===== src/rtl/control_turnos.sv =====
// control_turnos: turn sequencer for the 5x5 naval-battle game.
//
// It owns the tablero read/write port and alternates shots between the player and the PC.
// Each shot is resolved against the addressed cell, and the remaining ship cells are
// tracked for both sides. The player's turn has a timeout. The block declares win or loss.
//
// Ports
//   clk, rst                   clock (rising edge), asynchronous active-low reset
//   start                      level: IDLE -> P_WAIT, WIN/LOSE -> IDLE
//   fire, fire_row, fire_col   one-cycle player shot strobe and target
//   pc_valid, pc_row, pc_col   PC target handshake input
//   pc_req                     asks the PC generator for a target
//   brd_sel/row/col            registered board address (sel 0 = player, 1 = PC board)
//   brd_rd_data                combinational read of the addressed cell
//   brd_we, brd_wr_data        board write, combinational from state and read data
//   state                      current FSM state code
//   player_turn                high while the player may fire
//   ships_player, ships_pc     remaining ship cells per side
//   win, lose                  held game result
//   shot_invalid, timeout      one-cycle pulses
module control_turnos #(
    parameter int unsigned TURN_CYCLES = 750_000_000,
    parameter int unsigned NUM_SHIPS   = 5
) (
    input  logic       clk,
    input  logic       rst,
    input  logic       start,
    input  logic       fire,
    input  logic [2:0] fire_row,
    input  logic [2:0] fire_col,
    input  logic       pc_valid,
    input  logic [2:0] pc_row,
    input  logic [2:0] pc_col,
    output logic       pc_req,
    output logic       brd_sel,
    output logic [2:0] brd_row,
    output logic [2:0] brd_col,
    input  logic [1:0] brd_rd_data,
    output logic       brd_we,
    output logic [1:0] brd_wr_data,
    output logic [2:0] state,
    output logic       player_turn,
    output logic [2:0] ships_player,
    output logic [2:0] ships_pc,
    output logic       win,
    output logic       lose,
    output logic       shot_invalid,
    output logic       timeout
);

    localparam int unsigned TimerW = (TURN_CYCLES > 1) ? $clog2(TURN_CYCLES) : 1;
    localparam logic [TimerW-1:0] TimerMax = TimerW'(TURN_CYCLES - 1);
    localparam logic [2:0] ShipsInit = 3'(NUM_SHIPS);

    localparam logic [1:0] CellWater = 2'b00;
    localparam logic [1:0] CellShip  = 2'b01;
    localparam logic [1:0] CellHit   = 2'b10;
    localparam logic [1:0] CellMiss  = 2'b11;

    typedef enum logic [2:0] {
        StIdle   = 3'd0,
        StPWait  = 3'd1,
        StPRead  = 3'd2,
        StPcReq  = 3'd3,
        StPcRead = 3'd4,
        StWin    = 3'd5,
        StLose   = 3'd6
    } state_e;

    state_e            state_q, state_d;
    logic [TimerW-1:0] timer_q, timer_d;
    logic [2:0]        ships_player_q, ships_player_d;
    logic [2:0]        ships_pc_q, ships_pc_d;
    logic [2:0]        row_q, row_d;
    logic [2:0]        col_q, col_d;
    logic              sel_q, sel_d;

    logic       fire_ok;
    logic       pc_ok;
    logic [2:0] ships_pc_dec;
    logic [2:0] ships_player_dec;

    assign fire_ok = (fire_row < 3'd5) && (fire_col < 3'd5);
    assign pc_ok   = (pc_row < 3'd5) && (pc_col < 3'd5);

    // Saturating decrements: a counter already at 0 stays at 0.
    assign ships_pc_dec     = (ships_pc_q != 3'd0) ? ships_pc_q - 3'd1 : 3'd0;
    assign ships_player_dec = (ships_player_q != 3'd0) ? ships_player_q - 3'd1 : 3'd0;

    always_comb begin
        state_d        = state_q;
        timer_d        = timer_q;
        ships_player_d = ships_player_q;
        ships_pc_d     = ships_pc_q;
        row_d          = row_q;
        col_d          = col_q;
        sel_d          = sel_q;
        pc_req         = 1'b0;
        brd_we         = 1'b0;
        brd_wr_data    = CellWater;
        shot_invalid   = 1'b0;
        timeout        = 1'b0;
        player_turn    = 1'b0;
        win            = 1'b0;
        lose           = 1'b0;

        case (state_q)
            StIdle: begin
                ships_player_d = ShipsInit;
                ships_pc_d     = ShipsInit;
                timer_d        = '0;
                if (start) begin
                    state_d = StPWait;
                end
            end

            StPWait: begin
                player_turn = 1'b1;
                if (fire) begin
                    // A fire strobe always takes priority over expiry.
                    if (fire_ok) begin
                        row_d   = fire_row;
                        col_d   = fire_col;
                        sel_d   = 1'b1;
                        state_d = StPRead;
                    end else begin
                        shot_invalid = 1'b1;
                        if (timer_q != TimerMax) begin
                            timer_d = timer_q + 1'b1;
                        end
                    end
                end else if (timer_q == TimerMax) begin
                    timeout = 1'b1;
                    state_d = StPcReq;
                end else begin
                    timer_d = timer_q + 1'b1;
                end
            end

            StPRead: begin
                case (brd_rd_data)
                    CellShip: begin
                        brd_we      = 1'b1;
                        brd_wr_data = CellHit;
                        ships_pc_d  = ships_pc_dec;
                        state_d     = (ships_pc_dec == 3'd0) ? StWin : StPcReq;
                    end
                    CellWater: begin
                        brd_we      = 1'b1;
                        brd_wr_data = CellMiss;
                        state_d     = (ships_pc_q == 3'd0) ? StWin : StPcReq;
                    end
                    default: begin
                        // Cell already shot: the player keeps the turn, timer untouched.
                        shot_invalid = 1'b1;
                        state_d      = StPWait;
                    end
                endcase
            end

            StPcReq: begin
                pc_req = 1'b1;
                if (pc_valid && pc_ok) begin
                    row_d   = pc_row;
                    col_d   = pc_col;
                    sel_d   = 1'b0;
                    state_d = StPcRead;
                end
            end

            StPcRead: begin
                case (brd_rd_data)
                    CellShip: begin
                        brd_we         = 1'b1;
                        brd_wr_data    = CellHit;
                        ships_player_d = ships_player_dec;
                        timer_d        = '0;
                        state_d        = (ships_player_dec == 3'd0) ? StLose : StPWait;
                    end
                    CellWater: begin
                        brd_we      = 1'b1;
                        brd_wr_data = CellMiss;
                        timer_d     = '0;
                        state_d     = (ships_player_q == 3'd0) ? StLose : StPWait;
                    end
                    default: begin
                        // Already-shot target: silently ask for another one.
                        state_d = StPcReq;
                    end
                endcase
            end

            StWin: begin
                win = 1'b1;
                if (start) begin
                    state_d = StIdle;
                end
            end

            StLose: begin
                lose = 1'b1;
                if (start) begin
                    state_d = StIdle;
                end
            end

            default: begin
                state_d = StIdle;
            end
        endcase
    end

    always_ff @(posedge clk or negedge rst) begin
        if (!rst) begin
            state_q        <= StIdle;
            timer_q        <= '0;
            ships_player_q <= ShipsInit;
            ships_pc_q     <= ShipsInit;
            row_q          <= 3'd0;
            col_q          <= 3'd0;
            sel_q          <= 1'b0;
        end else begin
            state_q        <= state_d;
            timer_q        <= timer_d;
            ships_player_q <= ships_player_d;
            ships_pc_q     <= ships_pc_d;
            row_q          <= row_d;
            col_q          <= col_d;
            sel_q          <= sel_d;
        end
    end

    assign state        = state_q;
    assign brd_sel      = sel_q;
    assign brd_row      = row_q;
    assign brd_col      = col_q;
    assign ships_player = ships_player_q;
    assign ships_pc     = ships_pc_q;

endmodule

===== config.mk =====
export PLATFORM = asap7
export DESIGN_NAME = control_turnos
export DESIGN_NICKNAME = d
export VERILOG_FILES = /design/src/rtl/control_turnos.sv
export SDC_FILE = /design/constraint.sdc
export NUM_CORES = 1
export LEC_CHECK = 0
export BUFFER_PORTS_ARGS = -buffer_cell BUFx2_ASAP7_75t_R
export CORE_ASPECT_RATIO = 1.4
export CORE_MARGIN = 1
export CORE_UTILIZATION = 60
export CORNER = BC
export CTS_BUF_LIST = BUFx4_ASAP7_75t_R BUFx8_ASAP7_75t_R BUFx16f_ASAP7_75t_R
export CTS_CLUSTER_DIAMETER = 25
export CTS_CLUSTER_SIZE = 12
export DETAILED_ROUTE_END_ITERATION = 6
export PLACE_DENSITY = 0.86
export SYNTH_ARGS = -nofsm -noshare
export SYNTH_HDL_FRONTEND = slang
export SYNTH_SLANG_ARGS = --single-unit

===== constraint.sdc =====
# times in ps, capacitances in fF
create_clock -name clk -period 570 [get_ports clk]
set_input_delay 0 -clock clk [delete_from_list [all_inputs] [get_ports clk]]
set_output_delay 0 -clock clk [all_outputs]
set_load 5 [all_outputs]

==> impl_metrics.ini, run 1 <==
[placed_design]
gp_congestion = 0.543
dpl-instance-area_um2 = 49.3
io_buffers = 43
place_hpwl_um = 590
dpl_worst_slack_ps = 227

[layout]
mostFrequentLayoutCells = BUFx2, DFFASRHQNx1, TIEHIx1, OA21x2, INVx1
area_delta_synth_final_pct = 18.8
num_antenna_cells = 0
layout-drive-gt1-share = 0.333
final_common_cell = BUFx2
stdcell_area_um2 = 51.8
fin_nets = 447

[timing]
finalCritPeriodShare = 0.610
setup_viol_count_final = 0
hold_viol_final = 2
tightest_slew_ps = 174
hold_slack_ps = -0.266
setup_tns_ps = 0
finalMaxSlewViolations = 0
fmax_mhz = 2880
rsz0062_at_grt = false
clock_skew_ps = 3.17
layout_min_cycle_time_ps = 348
setup_ws_ps = 222
relSlewSlack = 0.455

[setup_path]
critPathMaxFanout = 29
crit_type = reg -> reg
cp_slowest_cell = DFFASRHQNx1
crit_path_start_kind = register
crit_arrival_ps = 377
cp-end-kind = register
crit_buf_inv = 3
cpMostUsedCell = INVx1
crit_family = compound AO/OA/AOI/OAI gates
critPathMaxStageDelay_ps = 87
crit_chain = INVx1 > OR3x1 > INVx1 > BUFx3 > OA22x2 > AOI21x1 > AOI22x1
critPathRequiredTime_ps = 600

[floorplan]
dieArea_um2 = 111
start_util = 0.612
io_pins = 44
placementRows = 37
fp.dieW_um = 9.20
core_um2 = 71.2
fp.dieH_um = 12.1

[yosys]
synth_area_um2 = 43.6
synth_top_area_share = 0.400
synth.yosys.seq_area_share = 0.400
syn_avg_cell_area_um2 = 0.132
ys_top_cells_by_area = DFFASRHQNx1, OA21x2, OAI21x1
synthCells = 330
ys_warn_count = 1
yosysTopAreaCell = DFFASRHQNx1
synth_cell_types = 28
synth_seq_cells = 46

[clock_network]
clock_latency_ps = 43
clk_path_buf_depth = 2
clk_pin_slew_ps = 20
numCtsBuffers = 5
cts_setup_buffers = 0
cts_tree = done
htreeDepth = 2
cts.sinks = 46
cts_root_buf = BUFx4

[route]
viasPerCell = 7.04
wl_um = 869
dr.pass1.iters = 4
drt_iter0_markers = 40
wl_m3_um = 484
vias = 3542
top_layer = M5
drtAntennaViolNets = 0
wl_m2_um = 266
drc = 0
m4WireLength_um = 96
route.detailed.wl_per_inst_um = 1.73

[grt]
grt_overflow_total = 0
grt_usage = 0.0990
grt_first_pass_wirelength_mm = 1.48
grt_pass1_vias = 3294
grt_max_degree = 35

[power]
power.share.sequential = 0.323
power_switching_mw = 0.329
clockPowerShare = 0.102
peakVddDrop_mv = 3.79
comb_power_share = 0.574
swShare = 0.461
p_int_mw = 0.384
cellPowerDensity_nw_per_um2 = 13800
leakagePower_nw = 24.6

[min_path]
hp-class = in -> async

[outcome]
outcome = complete, but fails checks
violations = negative hold slack

[job]
cap_violations = 0
-- cell families after synthesis --
family | after synthesis | synth area share
other | 1 | 0.00100
buffers and inverters | 55 | 0.0726
AOI/OAI and AO/OA | 123 | 0.301
xor gates and xnor gates | 1 | 0.00368
and+or+nand+nor | 104 | 0.221
DFF | 46 | 0.400
-- layout make-up --
class	count	area, um^2
clock buffer	7	0.787
clock inverter	1	0.0583
fill	387	19.4
inverter	34	1.49
multi-input combinational	228	22.9
sequential	46	17.4
tap	74	2.16
tie	46	2.01
timing repair buffer	67	4.90
-- power by group through the flow --
stage | Combinational, mW | Clock [mW] | Sequential [mW]
2_1_floorplan | 0.384 | 0 | 0.202
3_3_place_gp | 0.394 | 0 | 0.231
3_5_place_dp | 0.398 | 0 | 0.232
4_1_cts | 0.407 | 0.0733 | 0.230
5_1_grt | 0.426 | 0.0770 | 0.235
6_report | 0.410 | 0.0730 | 0.231
-- cells in the mapped netlist --
cell type and n:
AND2x2 14, AND3x1 8, AND4x1 3, AND5x1 2
AO21x1 30, AO32x1 2, AO33x2 2, AOI211x1 1
AOI21x1 11, AOI22x1 1, BUFx2 17, BUFx3 2
BUFx4f 1, BUFx6f 1, DFFASRHQNx1 46, INVx1 34
NAND2x1 20, NOR2x1 3, OA211x2 4, OA21x2 38
OA22x2 2, OAI21x1 32, OR2x2 7, OR3x1 24
OR4x1 15, OR5x1 8, TIEHIx1 1, XNOR2x2 1
-- layer usage --
| metal | GRT usage | up-vias |
|---|---|---|
| M7 | 0 | - |
| M6 | 0 | 0 |
| M5 | 0.0261 | 0 |
| M4 | 0.0319 | 28 |
| M3 | 0.221 | 253 |
| M2 | 0.201 | 1939 |
| M1 | - | 1322 |
-- registers in the layout, indices dropped and copies added (netlist names) --
name          cells
brd_sel           1
brd_row           3
state             3
ships_pc          3
brd_col           3
timer_q          30
ships_player      3
-- repair_timing --
item | 4_1_cts | 5_1_grt
hold buffers | 23 | 0
endpoints found under the setup margin | 0 | 0
hold endpoints to repair | 51 | 0
resized for setup | 0 | 0
-- path summary, 6_finish.rpt --
check	start	end	slack, ps	cells after the start
min in group clk	pc_valid	state[0]$_DFFE_PN0P_	0.9	6
worst min-delay path	rst	timer_q[23]$_DFFE_PN0P_	-0.3	3
max in group asynchronous	rst	state[1]$_DFFE_PN0P_	507	4
worst max register to register	state[1]$_DFFE_PN0P_	timer_q[14]$_DFFE_PN0P_	222	7
worst min register to register	timer_q[29]$_DFFE_PN0P_	timer_q[29]$_DFFE_PN0P_	38	1
worst max-delay path	state[1]$_DFFE_PN0P_	timer_q[14]$_DFFE_PN0P_	222	7
-- per-stage QoR --
step | utilization | power, mW | hold WS, ps | std cells
after detailed placement | 0.692 | 0.630 | 30.9 | 472
after CTS | 0.727 | 0.711 | 0.111 | 503
after global placement | 0.692 | 0.625 | 31.0 | 472
after floorplan | - | 0.586 | -25.8 | 375
final | 0.727 | 0.713 | -0.266 | 503
after global routing | 0.727 | 0.738 | 1.96 | 503
-- worst reg2reg max path, delay by kind of cell, from the launching register on --
| family | cells | stage delay (ps) |
|---|---|---|
| buffers and inverters | 3 | 96 |
| DFF | 1 | 87 |
| AOI/OAI and AO/OA | 3 | 118 |
| and+or+nand+nor | 1 | 33 |
No activity file was read; power rests on OpenSTA's default activity.
==> inputs of run 2 (changes only) <==
--- a/config.mk
+++ b/config.mk
@@ -8,13 +8,13 @@
 export BUFFER_PORTS_ARGS = -buffer_cell BUFx2_ASAP7_75t_R
 export CORE_ASPECT_RATIO = 1.4
 export CORE_MARGIN = 1
-export CORE_UTILIZATION = 60
+export CORE_UTILIZATION = 53
 export CORNER = BC
 export CTS_BUF_LIST = BUFx4_ASAP7_75t_R BUFx8_ASAP7_75t_R BUFx16f_ASAP7_75t_R
 export CTS_CLUSTER_DIAMETER = 25
 export CTS_CLUSTER_SIZE = 12
 export DETAILED_ROUTE_END_ITERATION = 6
-export PLACE_DENSITY = 0.86
+export PLACE_DENSITY = 0.8
 export SYNTH_ARGS = -nofsm -noshare
 export SYNTH_HDL_FRONTEND = slang
 export SYNTH_SLANG_ARGS = --single-unit
==> constraint.sdc (replaced) <==
# times in ps, capacitances in fF
create_clock -name clk -period 280 [get_ports clk]
set_input_delay 0 -clock clk [delete_from_list [all_inputs] [get_ports clk]]
set_output_delay 0 -clock clk [all_outputs]
set_load 5 [all_outputs]
==> run 2 against run 1 <==
Net effect: highest routed layer unchanged; non-clock buffer count rose by 24; critical path depth unchanged; routed wire length is 6.9% higher; register-to-register slack got worse by 210 ps; the run now ends clean.
==> impl_metrics.ini, run 2 (same netlist as run 1, synthesis figures left out) <==
[outcome]
outcome = finished, final reports clean

[clock_network]
numCtsBuffers = 5
cts_tree = done
cts_resized = 0
clock_latency_ps = 44
cts_root_buf = BUFx4
clk_pin_slew_ps = 20
cts.sinks = 46
clk_path_buf_depth = 2
htreeDepth = 2

[setup_path]
crit_buf_inv = 0
crit_type = reg -> reg
crit_family = simple AND/OR/NAND/NOR gates
critPathRequiredTime_ps = 311
cp-end-kind = register
cpMostUsedCell = OR3x1
reg2reg_depth = 7
crit_chain = OR4x1 > OR5x1 > OR3x1 > OR4x1 > OR3x1 > OR3x1 > OAI21x1
critPathMaxStageDelay_ps = 51
rr_startpoint = timer_q[10]$_DFFE_PN0P_
r2r_slack_ps = 15
cp_slowest_cell = DFFASRHQNx1
critPathMaxFanout = 4
r2r-end = timer_q[29]$_DFFE_PN0P_
crit_arrival_ps = 296
crit_path_start_kind = register

[power]
leakagePower_nw = 27.5
peakVddDrop_mv = 6.61
cellPowerDensity_nw_per_um2 = 27900
power_mw = 1.51

[timing]
hold_viol_final = 0
layout_min_cycle_time_ps = 265
finalCritPeriodShare = 0.946
setup_tns_ps = 0
relSlewSlack = 0.720
setup_ws_ps = 15.0
tightest_slew_ps = 89.5
setup_viol_count_final = 0
fmax_mhz = 3770
finalMaxSlewViolations = 0
clock_skew_ps = 3.38
rsz0062_at_grt = false

[layout]
utilization = 0.674
fin_nets = 471
final_common_cell = BUFx2
largest_reg_flops = 30
num_antenna_cells = 0
mostFrequentLayoutCells = BUFx2, DFFASRHQNx1, TIEHIx1, OA21x2, INVx1
area_delta_synth_final_pct = 24.1
layout-drive-gt1-share = 0.369
fillCellCount = 442
top_register = timer_q

[route]
dr.pass1.iters = 4
vias = 3551
route.detailed.wl_per_inst_um = 1.75
drtAntennaViolNets = 0
wl_um = 929
drt_iter0_markers = 112
drc = 0
viasPerCell = 6.69

[min_path]
hp-class = in -> reg
min-delay-start = brd_rd_data[0]
min_to = ships_pc[0]$_DFFE_PN1P_
whs_path_depth = 5

[grt]
grt_overflow_total = 0
grt_usage = 0.100
grt_use_m3 = 0.230
grt-busiest-layer = M3
grt_max_degree = 29
use_m4 = 0.0296
grt_first_pass_wirelength_mm = 1.59
grt_pass1_vias = 3542
m2_usage = 0.193

[placed_design]
gp_congestion = 0.542
io_buffers = 43
dpl_worst_slack_ps = 19.9
place_hpwl_um = 670

[floorplan]
dieArea_um2 = 123
fp.dieH_um = 12.7
core_um2 = 80.2
fp.dieW_um = 9.66
start_util = 0.544
placementRows = 39
io_pins = 44

[job]
cap_violations = 0
==> run 2: final cells by class <==
cell class | instances | area [um^2] | area share
tap | 78 | 2.27 | 0.0421
tie | 46 | 2.01 | 0.0372
clock inverter | 2 | 0.146 | 0.00270
sequential | 46 | 17.4 | 0.323
multi-input combinational | 228 | 22.9 | 0.424
timing repair buffer | 91 | 7.09 | 0.131
inverter | 34 | 1.49 | 0.0275
clock buffer | 6 | 0.685 | 0.0127
==> run 2: repair_timing <==
| item | CTS | global route |
|---|---|---|
| setup buffers | 0 | 0 |
| hold buffers | 25 | 0 |
| endpoints found under the hold margin | 36 | 0 |
==> run 2: metal layers <==
metal  part of all wire  up-vias  routed length, um
M6                    0        0                  0
M2                 0.30     1970                281
M3                 0.58      174                541
M1                    -     1370                  -
M5                0.031        0                 29
M4                0.082       37                 76
M7                    0        -                  0
==> run 2: power breakdown <==
part           switching [mW]  internal [mW]
clock                  0.0853         0.0629
combinational           0.515          0.429
sequential             0.0932          0.322
total                   0.693          0.814
==> run 2: through the flow <==
step           area [um^2]  instances  hold slack [ps]
5_1_grt               54.1        531             2.94
4_1_cts               54.1        531             2.34
3_3_place_gp          51.4        498             15.6
3_5_place_dp          51.4        498             15.5
2_1_floorplan         45.5        375            -25.8
6_report              54.1        531             3.80
==> run 2: worst max-delay path by stage <==
stage	from	to	depth (start not counted)
after floorplan	timer_q[1]$_DFFE_PN0P_	timer_q[28]$_DFFE_PN0P_	8
after global placement	timer_q[4]$_DFFE_PN0P_	timer_q[28]$_DFFE_PN0P_	7
after detailed placement	timer_q[4]$_DFFE_PN0P_	timer_q[28]$_DFFE_PN0P_	7
after CTS	timer_q[10]$_DFFE_PN0P_	timer_q[29]$_DFFE_PN0P_	7
after global routing	timer_q[10]$_DFFE_PN0P_	timer_q[29]$_DFFE_PN0P_	7
final	timer_q[10]$_DFFE_PN0P_	timer_q[29]$_DFFE_PN0P_	7
==> run 2: worst register-to-register path: stages (launching register included) <==
cell and delay (ps):
DFFASRHQNx1 51, OR4x1 34, OR5x1 42, OR3x1 32, OR4x1 36, OR3x1 27, OR3x1 24, OAI21x1 7
==> inputs of run 3 (changes only) <==
--- a/config.mk
+++ b/config.mk
@@ -6,15 +6,18 @@
 export NUM_CORES = 1
 export LEC_CHECK = 0
 export BUFFER_PORTS_ARGS = -buffer_cell BUFx2_ASAP7_75t_R
+export CELL_PAD_IN_SITES_DETAIL_PLACEMENT = 1
+export CELL_PAD_IN_SITES_GLOBAL_PLACEMENT = 1
 export CORE_ASPECT_RATIO = 1.4
 export CORE_MARGIN = 1
-export CORE_UTILIZATION = 53
+export CORE_UTILIZATION = 42
 export CORNER = BC
 export CTS_BUF_LIST = BUFx4_ASAP7_75t_R BUFx8_ASAP7_75t_R BUFx16f_ASAP7_75t_R
 export CTS_CLUSTER_DIAMETER = 25
 export CTS_CLUSTER_SIZE = 12
 export DETAILED_ROUTE_END_ITERATION = 6
 export PLACE_DENSITY = 0.8
+export SETUP_SLACK_MARGIN = 50.0
 export SYNTH_ARGS = -nofsm -noshare
 export SYNTH_HDL_FRONTEND = slang
 export SYNTH_SLANG_ARGS = --single-unit
==> run 3 against run 2 <==
Net effect: count of clock-buffer cells in the layout increased by 1; maximum frequency increased by 4.4%; sequential share of layout area decreased by 1.8 points; first-iteration DRC count decreased by 41%; worst hold slack got worse by 3.0 ps; sequential power about the same; sequential cell count unchanged; critical path type unchanged; highest routed layer unchanged.
==> impl_metrics.ini, run 3 (same netlist as run 1, synthesis figures left out) <==
[floorplan]
fp.dieH_um = 14.1
io_pins = 44
core_um2 = 101
dieArea_um2 = 149
fp.dieW_um = 10.6
placementRows = 44
start_util = 0.430

[route]
vias = 3617
dr.pass1.iters = 3
wl_m3_um = 595
wl_m2_um = 353
top_layer = M5
wl_mm = 1.05
m4WireLength_um = 78
drtAntennaViolNets = 0
drt_iter0_markers = 66
viasPerCell = 6.42
route.detailed.wl_per_inst_um = 1.87
drc = 0

[timing]
finalMaxSlewViolations = 0
tightest_slew_ps = 140
fmax_mhz = 3940
finalCritPeriodShare = 0.906
setup_tns_ps = 0
hold_viol_final = 0
hold_slack_ps = 0.757
layout_min_cycle_time_ps = 254
rsz0062_at_grt = true
relSlewSlack = 0.561
clock_skew_ps = 2.95
setup_viol_count_final = 0
setup_ws_ps = 26.2

[job]
cap_violations = 0

[clock_network]
clock_latency_ps = 44
cts_tree = done
clk_pin_slew_ps = 20
clk_path_buf_depth = 2
numCtsBuffers = 5
cts_root_buf = BUFx4
htreeDepth = 2
cts.sinks = 46

[setup_path]
crit_path_start_kind = register
cp_slowest_cell = DFFASRHQNx1
crit_arrival_ps = 284
critPathRequiredTime_ps = 310
crit_family = simple AND/OR/NAND/NOR gates
crit_buf_inv = 1
cp-end-kind = register
crit_chain = OR5x1 > OR3x1 > OR5x1 > OR5x1 > BUFx3 > OR4x1 > NAND2x1
cpMostUsedCell = OR5x1
critPathMaxStageDelay_ps = 48
critPathMaxFanout = 6
crit_type = reg -> reg

[placed_design]
gp_congestion = 0.563
io_buffers = 43
place_hpwl_um = 712
dpl-instance-area_um2 = 52.0
dpl_worst_slack_ps = 19.0
place_inst = 509

[layout]
layout-drive-gt1-share = 0.411
largest_reg_flops = 30
stdcell_area_um2 = 57.2
final_common_cell = BUFx2
fin_nets = 493
top_register = timer_q
area_delta_synth_final_pct = 31.2
num_antenna_cells = 0
stdcell_count = 563
mostFrequentLayoutCells = BUFx2, DFFASRHQNx1, TIEHIx1, OA21x2, BUFx3

[grt]
grt_max_degree = 40
grt_overflow_total = 0
grt_pass1_vias = 3644
grt_usage = 0.0893
grt_first_pass_wirelength_mm = 1.71

[power]
cellPowerDensity_nw_per_um2 = 29000
peakVddDrop_mv = 6.81
leakagePower_nw = 31.4

[min_path]
hp-class = in -> async

[outcome]
outcome = finished, final reports clean
-- run 3: through the flow --
| stage | power (mW) | utilization |
|---|---|---|
| 4_1_cts | 1.61 | 0.552 |
| 2_1_floorplan | 1.23 | - |
| 6_report | 1.66 | 0.564 |
| 3_5_place_dp | 1.36 | 0.513 |
| 5_1_grt | 1.73 | 0.564 |
| 3_3_place_gp | 1.35 | 0.513 |
-- run 3: layer usage --
metal | up-vias | global-route usage
M6 | 0 | 0
M1 | 1414 | -
M7 | - | 0
M3 | 162 | 0.212
M4 | 27 | 0.0260
M5 | 0 | 0.0235
M2 | 2014 | 0.166
-- run 3: cell type report --
class	instances	area, um^2
fill	774	44.2
multi-input combinational	228	23.1
sequential	46	17.4
timing repair buffer	113	9.70
tap	88	2.57
tie	46	2.01
inverter	34	1.55
clock buffer	7	0.787
clock inverter	1	0.0583
-- run 3: worst paths after layout --
path,from,to,cells past startpoint,slack [ps]
setup / recovery,timer_q[7]$_DFFE_PN0P_,timer_q[23]$_DFFE_PN0P_,7,26
hold / removal,rst,ships_player[1]$_DFFE_PN0P_,3,0.8
max in group asynchronous,rst,timer_q[12]$_DFFE_PN0P_,4,216
min in group clk,pc_valid,state[0]$_DFFE_PN0P_,6,3
hold reg to reg,timer_q[29]$_DFFE_PN0P_,timer_q[29]$_DFFE_PN0P_,1,39
setup reg to reg,timer_q[7]$_DFFE_PN0P_,timer_q[23]$_DFFE_PN0P_,7,26
-- run 3: where the power goes --
part	leakage, nW	total [mW]	switching [mW]	internal [mW]
combinational	25.8	1.10	0.555	0.542
sequential	4.98	0.413	0.0910	0.322
clock	0.641	0.150	0.0814	0.0686
-- run 3: worst min-delay path, cell delays in order --
cell and delay, ps:
BUFx2 10, BUFx2 11, BUFx2 53
-- run 3: timing repair --
item,CTS,global route
endpoints found under the hold margin,51,0
gates cloned,3,1
setup buffers,9,10
setup endpoints to repair,35,40
gates resized for setup,13,10
pin swaps,11,9
hold buffers,23,0
